--- config.mk ---
export PLATFORM = asap7
export DESIGN_NAME = serial_adder
export DESIGN_NICKNAME = d
export VERILOG_FILES = /design/src/rtl/serial_adder.sv
export SDC_FILE = /design/constraint.sdc
export NUM_CORES = 1
export LEC_CHECK = 0
export BUFFER_PORTS_ARGS = -buffer_cell BUFx4_ASAP7_75t_R
export CAP_MARGIN = 20
export CORE_MARGIN = 1.2
export CORE_UTILIZATION = 46
export CORNER = TC
export CTS_CLUSTER_SIZE = 12
export DETAILED_ROUTE_END_ITERATION = 8
export PLACE_DENSITY_LB_ADDON = 0.15
export SYNTH_ARGS = -nofsm -noshare
export SYNTH_HDL_FRONTEND = slang
export SYNTH_SLANG_ARGS = --single-unit
--- constraint.sdc ---
# times in ps, capacitances in fF
create_clock -name clk -period 410 [get_ports clk]
set_input_delay 41 -clock clk [delete_from_list [all_inputs] [get_ports clk]]
set_output_delay 41 -clock clk [all_outputs]
set_load 3 [all_outputs]
--- src/rtl/serial_adder.sv ---
// Multi-cycle ripple adder: one DIGIT-wide adder slice reused over WIDTH/DIGIT steps.
// Define SERIAL_ADDER_SUB_EN to add the sub port (a - b via inverted B and carry-in of 1).
module serial_adder #(
  parameter int WIDTH = 8,
  parameter int DIGIT = 1
) (
  input  logic             clk,
  input  logic             rst_n,
  input  logic             in_valid,
  output logic             in_ready,
  input  logic [WIDTH-1:0] a,
  input  logic [WIDTH-1:0] b,
  input  logic             cin,
`ifdef SERIAL_ADDER_SUB_EN
  input  logic             sub,
`endif
  output logic             out_valid,
  input  logic             out_ready,
  output logic [WIDTH-1:0] sum,
  output logic             cout,
  output logic             ovf
);

  localparam int N  = WIDTH / DIGIT;
  localparam int CW = $clog2(N) + 1;
  localparam logic [CW-1:0] LAST = CW'(N - 1);

  localparam logic [1:0] IDLE = 2'd0;
  localparam logic [1:0] RUN  = 2'd1;
  localparam logic [1:0] HOLD = 2'd2;

  // Handshakes: a transfer happens on a rising edge where valid and ready are both high;
  // valid must stay high with stable data until that edge.
  logic [1:0]       state;
  logic [CW-1:0]    count;
  logic [WIDTH-1:0] a_sh;
  logic [WIDTH-1:0] b_sh;
  logic [WIDTH-1:0] res_sh;
  logic             carry;
  logic [DIGIT:0]   step;
  logic [WIDTH-1:0] res_next;
  logic [WIDTH-1:0] b_cap;
  logic             carry_cap;

`ifdef SERIAL_ADDER_SUB_EN
  assign b_cap     = sub ? ~b : b;
  assign carry_cap = sub | cin;
`else
  assign b_cap     = b;
  assign carry_cap = cin;
`endif

  assign step     = {1'b0, a_sh[DIGIT-1:0]} + {1'b0, b_sh[DIGIT-1:0]} + {{DIGIT{1'b0}}, carry};
  assign res_next = WIDTH'({step[DIGIT-1:0], res_sh} >> DIGIT);
  assign in_ready = (state == IDLE);

  always_ff @(posedge clk) begin
    if (!rst_n) begin
      state     <= IDLE;
      count     <= '0;
      a_sh      <= '0;
      b_sh      <= '0;
      res_sh    <= '0;
      carry     <= 1'b0;
      sum       <= '0;
      cout      <= 1'b0;
      ovf       <= 1'b0;
      out_valid <= 1'b0;
    end else begin
      case (state)
        IDLE: begin
          if (in_valid) begin
            a_sh  <= a;
            b_sh  <= b_cap;
            carry <= carry_cap;
            count <= '0;
            state <= RUN;
          end
        end
        RUN: begin
          a_sh   <= a_sh >> DIGIT;
          b_sh   <= b_sh >> DIGIT;
          res_sh <= res_next;
          carry  <= step[DIGIT];
          if (count == LAST) begin
            sum       <= res_next;
            cout      <= step[DIGIT];
            // Carry into the MSB is a^b^s at that bit, so ovf needs no extra slice tap.
            ovf       <= a_sh[DIGIT-1] ^ b_sh[DIGIT-1] ^ step[DIGIT-1] ^ step[DIGIT];
            out_valid <= 1'b1;
            state     <= HOLD;
          end else begin
            count <= count + 1'b1;
          end
        end
        HOLD: begin
          if (out_ready) begin
            out_valid <= 1'b0;
            state     <= IDLE;
          end
        end
        default: state <= IDLE;
      endcase
    end
  end

endmodule
* Word-level counts from Yosys, hierarchy flattened *
Index checks and enable logic that the tools add are counted.

word-level totals
  bits in writable memories = 0
  memory bits (read-only) = 0
  memories = 0
  output and inout bits = 12
  register bits = 42
  bits in latches = 0

operators by class
  bitwise logic cells = 3
  add/sub/neg operators = 3
  muxes and demuxes = 16
  reductions and logical operators = 8
  shifts and indexed selects = 0
  $lt $le $gt $ge = 0
  div/mod/pow operators = 0
  eq/ne operators = 7
  $mul = 0

operators with widths
  cell                                                 number
  one-hot mux 8 bit (2 select lines)                   2
  2-to-1 mux 8 bit                                     2
  AND reduction 3 bit                                  3
  2-to-1 mux 4 bit                                     2
  != test 2 bit, second input constant                 4
  one-hot mux 4 bit (2 select lines)                   1
  2-to-1 mux 2 bit                                     3
  one-hot mux 2 bit (3 select lines)                   1
  adder 4 x 1 -> 4 bit, second input constant          1
  equality test 4 x 3 -> 1 bit, second input constant  1
  one-hot mux 1 bit (2 select lines)                   2
  AND reduction 2 bit                                  2
  nonzero test 2 bit                                   2
  2-to-1 mux 1 bit                                     3
  bitwise XOR 1 bit                                    3
  adder 1 x 1 -> 2 bit                                 1
  adder 2 x 1 -> 2 bit                                 1
  equality test 2 x 1 -> 1 bit, second input constant  1
  equality test 2 bit, second input constant           1
  logical NOT 2 bit                                    1

* Logic depth before layout (Yosys ltp) *
Gate-level depths: netlist (run 1).

  depth after elaboration = 4
  gate-level depth with buffers = 6

* Worst setup path after synthesis (run 1) *
OpenSTA, ideal clock, no wires.

  path kind = flip-flop to flip-flop
  start = reg count[0]
  end = reg sum[1]
  arrival time = 223.2 ps
  data required time = 389.9 ps
  slack = 166.7 ps
  cell stages (with the launch flop) = 7
  setup time = 20.1 ps
  cell sequence = DFFHQNx1 -> OR3x1 -> OR4x1 -> BUFx6f -> BUFx12f -> NAND2x1 -> OA211x2

between the ends
  word-level cells in the longest chain between the ends = 2

RTL lines
  element                        line  text
  start: declaration             35    logic [CW-1:0] count;
  start signal: assignment       93    count <= count + 1'b1;
  equality test 4 x 3 -> 1 bit   85    if (count == LAST) begin
  AND reduction 2 bit (no line)  n/a
  end signal: assignment         86    sum <= res_next;
  end: declaration               19    output logic [WIDTH-1:0] sum,

No other way between the ends.
A chain may end at the register's enable or synchronous reset.

* Final worst setup path (run 1) *
  start = reg state[1]
  end = out in_ready

between the ends
  word-level cells in the longest chain between the ends = 1

RTL lines
  element                   line  text
  start: declaration        34    logic [1:0] state;
  start signal: assignment  59    state <= IDLE;
  start signal: assignment  77    state <= RUN;
  start signal: assignment  91    state <= HOLD;
  logical NOT 2 bit         55    assign in_ready = (state == IDLE);
  end: declaration          10    output logic in_ready,

No other way between the ends.

==> results of run 1 <==
[how the worst max path moves through the flow]
stage | slack (ps) | to | from | cells after the start
after floorplan | 167 | sum[1]$_SDFFE_PN0P_ | count[0]$_SDFFE_PN0P_ | 6
after global placement | 136 | a_sh[6]$_SDFFE_PN0P_ | state[0]$_SDFFE_PN0P_ | 5
after detailed placement | 132 | count[1]$_SDFFE_PN0P_ | state[0]$_SDFFE_PN0P_ | 5
after CTS | 124 | in_ready | state[1]$_SDFFE_PN0P_ | 3
after global routing | 112 | in_ready | state[1]$_SDFFE_PN0P_ | 3
final | 125 | in_ready | state[1]$_SDFFE_PN0P_ | 3
[metrics by stage]
step           total power [W]  std cells
6_report              0.000230        319
5_1_grt               0.000238        319
4_1_cts               0.000232        319
3_5_place_dp          0.000174        312
3_3_place_gp          0.000174        312
2_1_floorplan         0.000166        237
[cell families (layout without fill, tap and decap cells)]
logic type	after synthesis	count (layout)	share of synthesized area
AOI/OAI and AO/OA	68	68	0.250
buffers and inverters	64	90	0.130
and+or+nand+nor	62	62	0.192
DFF	41	41	0.415
adders and majority gates	1	1	0.00709
xor gates and xnor gates	1	1	0.00557
[synth_stat cells]
master | number | area share
OR2x2 | 1 | 0.0030
OR3x1 | 3 | 0.0091
XOR2x2 | 1 | 0.0056
BUFx3 | 2 | 0.0061
AND2x2 | 1 | 0.0030
NAND2x1 | 28 | 0.085
NOR2x1 | 5 | 0.015
AO21x1 | 23 | 0.070
BUFx2 | 14 | 0.035
DFFHQNx1 | 41 | 0.42
BUFx12f | 1 | 0.0091
OR4x1 | 1 | 0.0035
AOI21x1 | 1 | 0.0041
FAx1 | 1 | 0.0071
OR4x2 | 1 | 0.0041
INVx1 | 44 | 0.067
INVx2 | 1 | 0.0020
BUFx6f | 2 | 0.010
OAI21x1 | 3 | 0.012
AO221x1 | 1 | 0.0051
OR2x4 | 1 | 0.0041
AND4x1 | 2 | 0.0071
AND3x1 | 19 | 0.058
OA211x2 | 34 | 0.14
OA21x2 | 6 | 0.021
[metal layers]
layer / track usage / wire length [um] / up-vias / share of wire
M7: 0 / 0 / - / 0
M6: 0 / 0 / 0 / 0
M5: 0.0212 / 19 / 0 / 0.041
M4: 0.0216 / 34 / 20 / 0.073
M3: 0.101 / 212 / 82 / 0.45
M2: 0.126 / 199 / 1032 / 0.43
M1: - / - / 829 / -
[state kept, by name (all words and copies together), names as in the netlist]
signal and count:
state 2, res_sh 7, a_sh 8, out_valid 1, carry 1, sum 8, ovf 1, count 4
cout 1, b_sh 8
[cell type report]
cell class	instances	share of cell area
Clock buffer	6	0.0171
Clock inverter	1	0.00219
Inverter	45	0.0597
Multi-Input combinational cell	132	0.394
Sequential cell	41	0.360
Tap cell	56	0.0492
Timing Repair Buffer	38	0.118
[report_power, final]
group	internal [W]	total [W]	leakage (nW)	switching (W)
Clock	0.0000237	0.0000615	0.725	0.0000378
Combinational	0.0000216	0.0000388	20.5	0.0000172
Sequential	0.000125	0.000130	9.16	0.00000476
[worst reg2reg max path: stages, from the launching register on]
cell and delay (ps):
DFFHQNx1 87, INVx2 41, OAI21x1 55, BUFx6f 44, NAND2x1 16, OA211x2 36
==> results.tsv, run 1 <==
metric	value	unit
gp_congestion	0.500	
clk_pin_slew_worst_paths	37	ps
die_w	10.3	um
cts_setup_buffers	0	
area_delta_synth_final	15.4	%
worst-path-buf-inv	2	
cts_hold_buf	0	
yosysWarningCount	1	
wire_per_inst	1.46	um
rrSetupSlack	129	ps
slew_headroom	0.743	
initial_core_util	0.486	
final-setup-viol-count	0	
setup_ws	125	ps
timing.setup.tns	0	ps
powerDensity	6930	nW/um^2
seq_area	12.0	um^2
grt_max_degree	40	
timing.hold.ws	14.5	ps
firstDrtPassIters	2	
timing.rr.end	b_sh[6]$_SDFFE_PN0P_	
arrival	244	ps
vias	1963	
rows	28	
dpl_cell_area	32.6	um^2
io_buffers	32	
cts_buffer_depth	2	
gr-usage-all-layers	0.0553	
nFillCells	340	
cts-resized-gates	0	
mostFrequentLayoutCells	44 x INVx1, 41 x DFFHQNx1, 34 x OA211x2, 32 x BUFx4, 28 x NAND2x1	
postLayoutCellArea	33.2	um^2
layout-drive-gt1-share	0.346	
critical_path.cell_chain	BUFx6f, AND2x2, BUFx4	
fin_nets	285	
boundaryPins	33	
core	59.2	um^2
end_kind	primary output	
fin_crit_sh	0.696	
post-route-util	0.561	
start_kind	register	
finalClockSkew	5.13	ps
route.detailed.drc	0	
irDropWorstVdd	1.79	mV
max_stage_delay	89	ps
timing.rr.start	state[0]$_SDFFE_PN0P_	
fmax	3.51	GHz
hold_path_end	state[1]$_SDFFE_PN0P_	
whs_path_depth	3	
cts_sinks	41	
max_cap_violations	0	
ff2ff_path_depth	5	
layout_min_cycle_time	285	ps
ys_ff_latch	41	
grt_pass1_vias	1877	
dp_hpwl	319	um
worstPathRequired	369	ps
final_common_cell	INVx1	
die-height	10.3	um
hold_violations	0	
cp_max_fo	23	
overflow	0	
syn_nets	259	
yosysSeqAreaShare	0.415	
drt_first_iter_violations	73	
root_buffer	BUFx2	
dieArea	106	um^2
drtAntennaViolNets	0	
worstSkewPairLatency	54	ps
cp_slowest_cell	DFFHQNx1	
cts.htree.levels	2	
tightest_slew	82.3	ps
crit_family	flip-flops	
drt_wl_total	466	um
syn_inst	237	
p_leak	30.4	nW
hp-class	input pin to register	
synth_cell_types	25	
viasPerCell	6.15	
drv_slew	0	
cts_tree	built	
synthesis.area	28.8	um^2
path_class	register to primary output	
syn_avg_cell_area	0.121	um^2
antennaDiodeCount	0	
grt_first_pass_wirelength	796	um
multi_input_comb_area	13.1	um^2
cts_made_buffers	5	
outcome	finished clean	
rsz0062_at_grt	false	
hp-start	out_ready	
place_ws	132	ps
Note: power is estimated with default switching activity, not from simulation.
==> run 2: changes to the inputs <==
Settings changed: ABC_AREA from default to 1.
Clock period 410 ps to 290 ps, I/O delays scaled along.
==> run 2 against run 1 <==
Against the previous run: utilization down 0.49 points; cell area down 0.88%; clock skew down 0.50 ps; register-to-register slack worse by 74 ps; via count down 10%; clock power up 30%; synthesized cell count down 14%; first-iteration DRC count down 63%; critical endpoint unchanged; largest power group unchanged.
==> results.tsv, run 2 <==
metric	value	unit
wire_per_inst	1.50	um
cts.htree.levels	2	
overflow	0	
slew_headroom	0.723	
hp-start	out_ready	
route.detailed.drc	0	
core	59.2	um^2
path_class	register to primary output	
fmax	4.24	GHz
drtAntennaViolNets	0	
max_cap_violations	0	
timing.rr.start	count[0]$_SDFFE_PN0P_	
whs_path_depth	3	
setup_ws	54.3	ps
synthesis.area	28.6	um^2
start_kind	register	
finalClockSkew	4.63	ps
yosysWarningCount	1	
hold_violations	0	
synthFlopType	DFFHQNx1	
clk_pin_slew_worst_paths	36	ps
cts_buffer_depth	2	
synthTopCellsByArea	DFFHQNx1 42%, AOI21x1 12%, AO21x1 8.3%, NAND2x1 6.4%, OA21x2 5.7%	
cts_sinks	41	
drt_first_iter_violations	27	
drt_wl_total	440	um
gp_congestion	0.536	
synth_cell_types	27	
cp_max_fo	6	
antennaDiodeCount	0	
p_leak	27.8	nW
syn_avg_cell_area	0.139	um^2
die_w	10.3	um
drv_slew	0	
reg_top3	a_sh (8), b_sh (8), sum (8)	
worstPathRequired	261	ps
die-height	10.3	um
rsz0062_at_grt	false	
final-setup-viol-count	0	
dieArea	106	um^2
area_delta_synth_final	15.3	%
gr-usage-all-layers	0.0529	
layout_min_cycle_time	236	ps
hp-class	input pin to register	
tightest_slew	88.6	ps
worstSkewPairLatency	53	ps
fin_crit_sh	0.813	
cts-resized-gates	0	
post-route-util	0.556	
layout-drive-gt1-share	0.321	
timing.setup.tns	0	ps
rows	28	
ff2ff_path_depth	5	
outcome	finished clean	
cts_made_buffers	5	
syn_inst	205	
grt_pass1_vias	1721	
vias	1766	
dp_hpwl	315	um
irDropWorstVdd	2.33	mV
boundaryPins	33	
hold_path_end	state[1]$_SDFFE_PN0P_	
firstDrtPassIters	2	
yosysSeqAreaShare	0.419	
root_buffer	BUFx2	
fin_nets	259	
syn_nets	227	
initial_core_util	0.483	
end_kind	primary output	
synth_top_area_frac	0.419	
synth_top_area_cell	DFFHQNx1	
cts_tree	built	
async_reset_ff_frac	0	
yosys-top-cells-count	41 x DFFHQNx1, 29 x AOI21x1, 27 x AO21x1	
io_buffers	32	
arrival	207	ps
viasPerCell	6.03	
synth_most_common_cell	DFFHQNx1	
final_common_cell	DFFHQNx1	
timing.rr.end	state[0]$_SDFFE_PN0P_	
rrSetupSlack	55	ps
mostFrequentLayoutCells	41 x DFFHQNx1, 32 x BUFx4, 29 x AOI21x1, 27 x AO21x1, 21 x NAND2x1	
grt_max_degree	40	
ys_ff_latch	41	
grt_first_pass_wirelength	752	um
place_ws	54.5	ps
powerDensity	9840	nW/um^2
==> run 2: cell types whose count changed after synthesis, moves of 7 or more <==
cell and change:
OA211x2 -34, AOI21x1 +28, INVx1 -26, AND3x1 -17, BUFx2 -11, OA21x2 +10
AOI22x1 +7, NAND2x1 -7
==> run 2: final cells by class <==
| type | count | area, um^2 |
|---|---|---|
| repair buffers | 37 | 3.85 |
| inverters | 23 | 1.14 |
| flip-flops and latches | 41 | 12.0 |
| well taps | 56 | 1.63 |
| multi-input cells | 129 | 13.8 |
| fillers | 303 | 26.3 |
| clock buffers | 7 | 0.554 |
==> run 2: worst max path at each step <==
stage                               start                    end  slack [ps]  cells after the start
detailed placement  count[0]$_SDFFE_PN0P_  state[0]$_SDFFE_PN0P_          55                      5
global route        state[1]$_SDFFE_PN0P_               in_ready          45                      2
CTS                 state[1]$_SDFFE_PN0P_               in_ready          52                      2
finish              state[1]$_SDFFE_PN0P_               in_ready          54                      2
floorplan           count[0]$_SDFFE_PN0P_  state[0]$_SDFFE_PN0P_          73                      6
global placement    count[0]$_SDFFE_PN0P_  state[0]$_SDFFE_PN0P_          59                      5
==> run 2: cell families (layout without fill, tap and decap cells) <==
family	Yosys count	in the layout	synth area share
AOI/OAI and AO/OA	84	84	0.316
xor gates and xnor gates	2	2	0.0112
buffers and inverters	35	67	0.0985
DFF	41	41	0.419
and+or+nand+nor	42	42	0.148
adders and majority gates	1	1	0.00715
==> run 2: routing by layer <==
metal,routed length (um),global-route usage
M3,196,0.0953
M4,32,0.0268
M2,196,0.120
M5,14,0.0173
M6,0,0
M7,0,0
==> run 2: critical path, cell delays in order (launching register included) <==
cell and delay (ps):
DFFHQNx1 83, AND2x2 39, BUFx4 31
==> run 2: timing repair <==
| item | CTS | global route |
|---|---|---|
| endpoints found under the hold margin | 1 | 3 |
| setup buffers | 0 | 0 |
| hold buffers | 1 | 1 |
==> run 2: through the flow <==
step	cells	instance area, um^2	hold WS (ps)	power, W
floorplan	205	28.6	29.9	0.000241
global placement	284	32.2	51.9	0.000251
detailed placement	284	32.2	52.8	0.000251
CTS	292	32.8	0.359	0.000325
global route	293	32.9	0.0969	0.000333
finish	293	32.9	4.25	0.000324
==> run 2: power breakdown <==
group          internal [W]  switching [W]
Combinational     0.0000288      0.0000317
Sequential         0.000177     0.00000651
Clock             0.0000273      0.0000526
Total              0.000233      0.0000907
==> run 3: changes to the inputs <==
Settings changed: ABC_AREA 1 to 0.
Clock period 290 ps to 220 ps, I/O delays scaled along.
==> run 3 against run 2 <==
Against the previous run: clock skew up 1.0 ps; the run now ends with negative setup slack unresolved; combinational power increased by 45%; setup slack got worse by 59 ps; non-clock buffer count increased by 32; count of clock-buffer cells in the layout did not move; hold slack better by 2.7 ps; global-route usage increased by 0.89 points; clock power up 94%; first-iteration DRC count up 140%; highest routed layer unchanged; register-to-register slack got worse by 60 ps; cell count is 20% higher; total power up 49%.
==> results.tsv, run 3 (synthesis gave the netlist of run 1 again) <==
metric	value	unit
outcome	complete, but fails checks	
violations	negative setup slack	
fin_crit_sh	1.02	
start_kind	register	
reg_top3	a_sh (8), b_sh (8), sum (8)	
ff2ff_path_depth	6	
powerDensity	13000	nW/um^2
end_kind	register	
max_stage_delay	66	ps
tightest_slew	70.9	ps
cts.htree.levels	2	
irDropWorstVdd	3.69	mV
wl_m3	271	um
grt_pass1_vias	2050	
overflow	0	
p_leak	38.6	nW
critical_path.cell_chain	BUFx3, INVx2, OR4x1, BUFx6f, AO221x1, INVx1	
area_delta_synth_final	29.5	%
gp_congestion	0.513	
crit_family	buffers and inverters	
cts_buffer_depth	2	
firstDrtPassIters	4	
cts_sinks	41	
timing.rr.start	state[1]$_SDFFE_PN0P_	
hp-start	out_ready	
slew_headroom	0.778	
viasPerCell	6.10	
hold_path_end	state[1]$_SDFFE_PN0P_	
timing.rr.end	count[0]$_SDFFE_PN0P_	
wl_m2	223	um
worstSkewPairLatency	56	ps
rows	28	
die_w	10.3	um
drt_wl_total	563	um
boundaryPins	33	
wl_m4	47	um
max_cap_violations	0	
grt_max_degree	40	
worstPathRequired	263	ps
vias	2142	
hold_violations	0	
dieArea	106	um^2
timing.setup.tns	-44.9	ps
cp_max_fo	6	
die-height	10.3	um
final-setup-viol-count	17	
dp_hpwl	325	um
hp-class	input pin to register	
clk_pin_slew_worst_paths	42	ps
arrival	268	ps
drv_slew	0	
fin_nets	316	
core	59.2	um^2
worst-path-buf-inv	4	
setup_ws	-4.87	ps
cts_tree	built	
grt_first_pass_wirelength	888	um
initial_core_util	0.486	
fmax	4.45	GHz
route.detailed.drc	0	
place_ws	1.94	ps
final_common_cell	INVx1	
rsz0062_at_grt	true	
rrSetupSlack	-5	ps
path_class	register to register	
io_buffers	32	
routed.top_layer	M5	
wire_per_inst	1.60	um
finalClockSkew	5.65	ps
layout-drive-gt1-share	0.431	
cts_made_buffers	5	
mostFrequentLayoutCells	43 x INVx1, 41 x DFFHQNx1, 34 x OA211x2, 32 x BUFx4, 25 x NAND2x1	
nFillCells	319	
root_buffer	BUFx2	
antennaDiodeCount	0	
gr-usage-all-layers	0.0619	
whs_path_depth	4	
drt_first_iter_violations	66	
drtAntennaViolNets	0	
layout_min_cycle_time	225	ps
cp_slowest_cell	DFFHQNx1	
## run 3: repair_timing
item | 4_1_cts | 5_1_grt
setup endpoints to repair | 2 | 30
cloned | 3 | 7
setup buffers | 7 | 3
hold buffers | 2 | 0
hold endpoints to repair | 2 | 0
pin swaps | 9 | 12
gates resized for setup | 5 | 22
## run 3: final cells by class
| class | count | area [um^2] | share of cell area |
|---|---|---|---|
| clock inverter | 1 | 0.0729 | 0.00196 |
| timing repair buffer | 69 | 7.36 | 0.197 |
| sequential | 41 | 12.0 | 0.321 |
| tap | 56 | 1.63 | 0.0438 |
| inverter | 45 | 2.01 | 0.0540 |
| multi-input combinational | 132 | 13.3 | 0.357 |
| clock buffer | 7 | 0.919 | 0.0246 |
## run 3: report_power, final
part	switching (W)	internal, W
registers	0.00000693	0.000233
clock network	0.0000772	0.0000782
logic	0.0000382	0.0000495
total	0.000122	0.000361
## run 3: worst register-to-register path, stage delays in order, from the launching register on
cell	delay [ps]
DFFHQNx1	66
BUFx3	24
INVx2	8
OR4x1	47
BUFx6f	29
AO221x1	30
INVx1	10
## run 3: metal layers
layer,track usage,vias to the layer above
M7,0,-
M6,0,0
M5,0.0200,0
M4,0.0242,22
M3,0.122,103
M2,0.134,1125
M1,-,892
## run 3: stage by stage
| stage | instance area, um^2 | util | total power (W) | hold WS [ps] | std cells |
|---|---|---|---|---|---|
| finish | 37.3 | 0.630 | 0.000483 | 7.00 | 351 |
| global route | 37.3 | 0.630 | 0.000496 | 2.93 | 351 |
| CTS | 35.7 | 0.603 | 0.000477 | 5.84 | 341 |
| detailed placement | 33.5 | 0.567 | 0.000328 | 59.0 | 321 |
| global placement | 33.5 | 0.567 | 0.000328 | 58.5 | 321 |
| floorplan | 28.8 | - | 0.000310 | 31.6 | 237 |
## run 3: how the worst max path moves through the flow
stage,start,end,slack (ps),cells past startpoint
after floorplan,count[0]$_SDFFE_PN0P_,sum[1]$_SDFFE_PN0P_,-20,6
after global placement,count[0]$_SDFFE_PN0P_,cout$_SDFFE_PN0P_,3,5
after detailed placement,count[0]$_SDFFE_PN0P_,sum[7]$_SDFFE_PN0P_,2,5
after CTS,state[1]$_SDFFE_PN0P_,count[0]$_SDFFE_PN0P_,-4,6
after global routing,state[1]$_SDFFE_PN0P_,sum[6]$_SDFFE_PN0P_,-12,6
final,state[1]$_SDFFE_PN0P_,count[0]$_SDFFE_PN0P_,-5,6
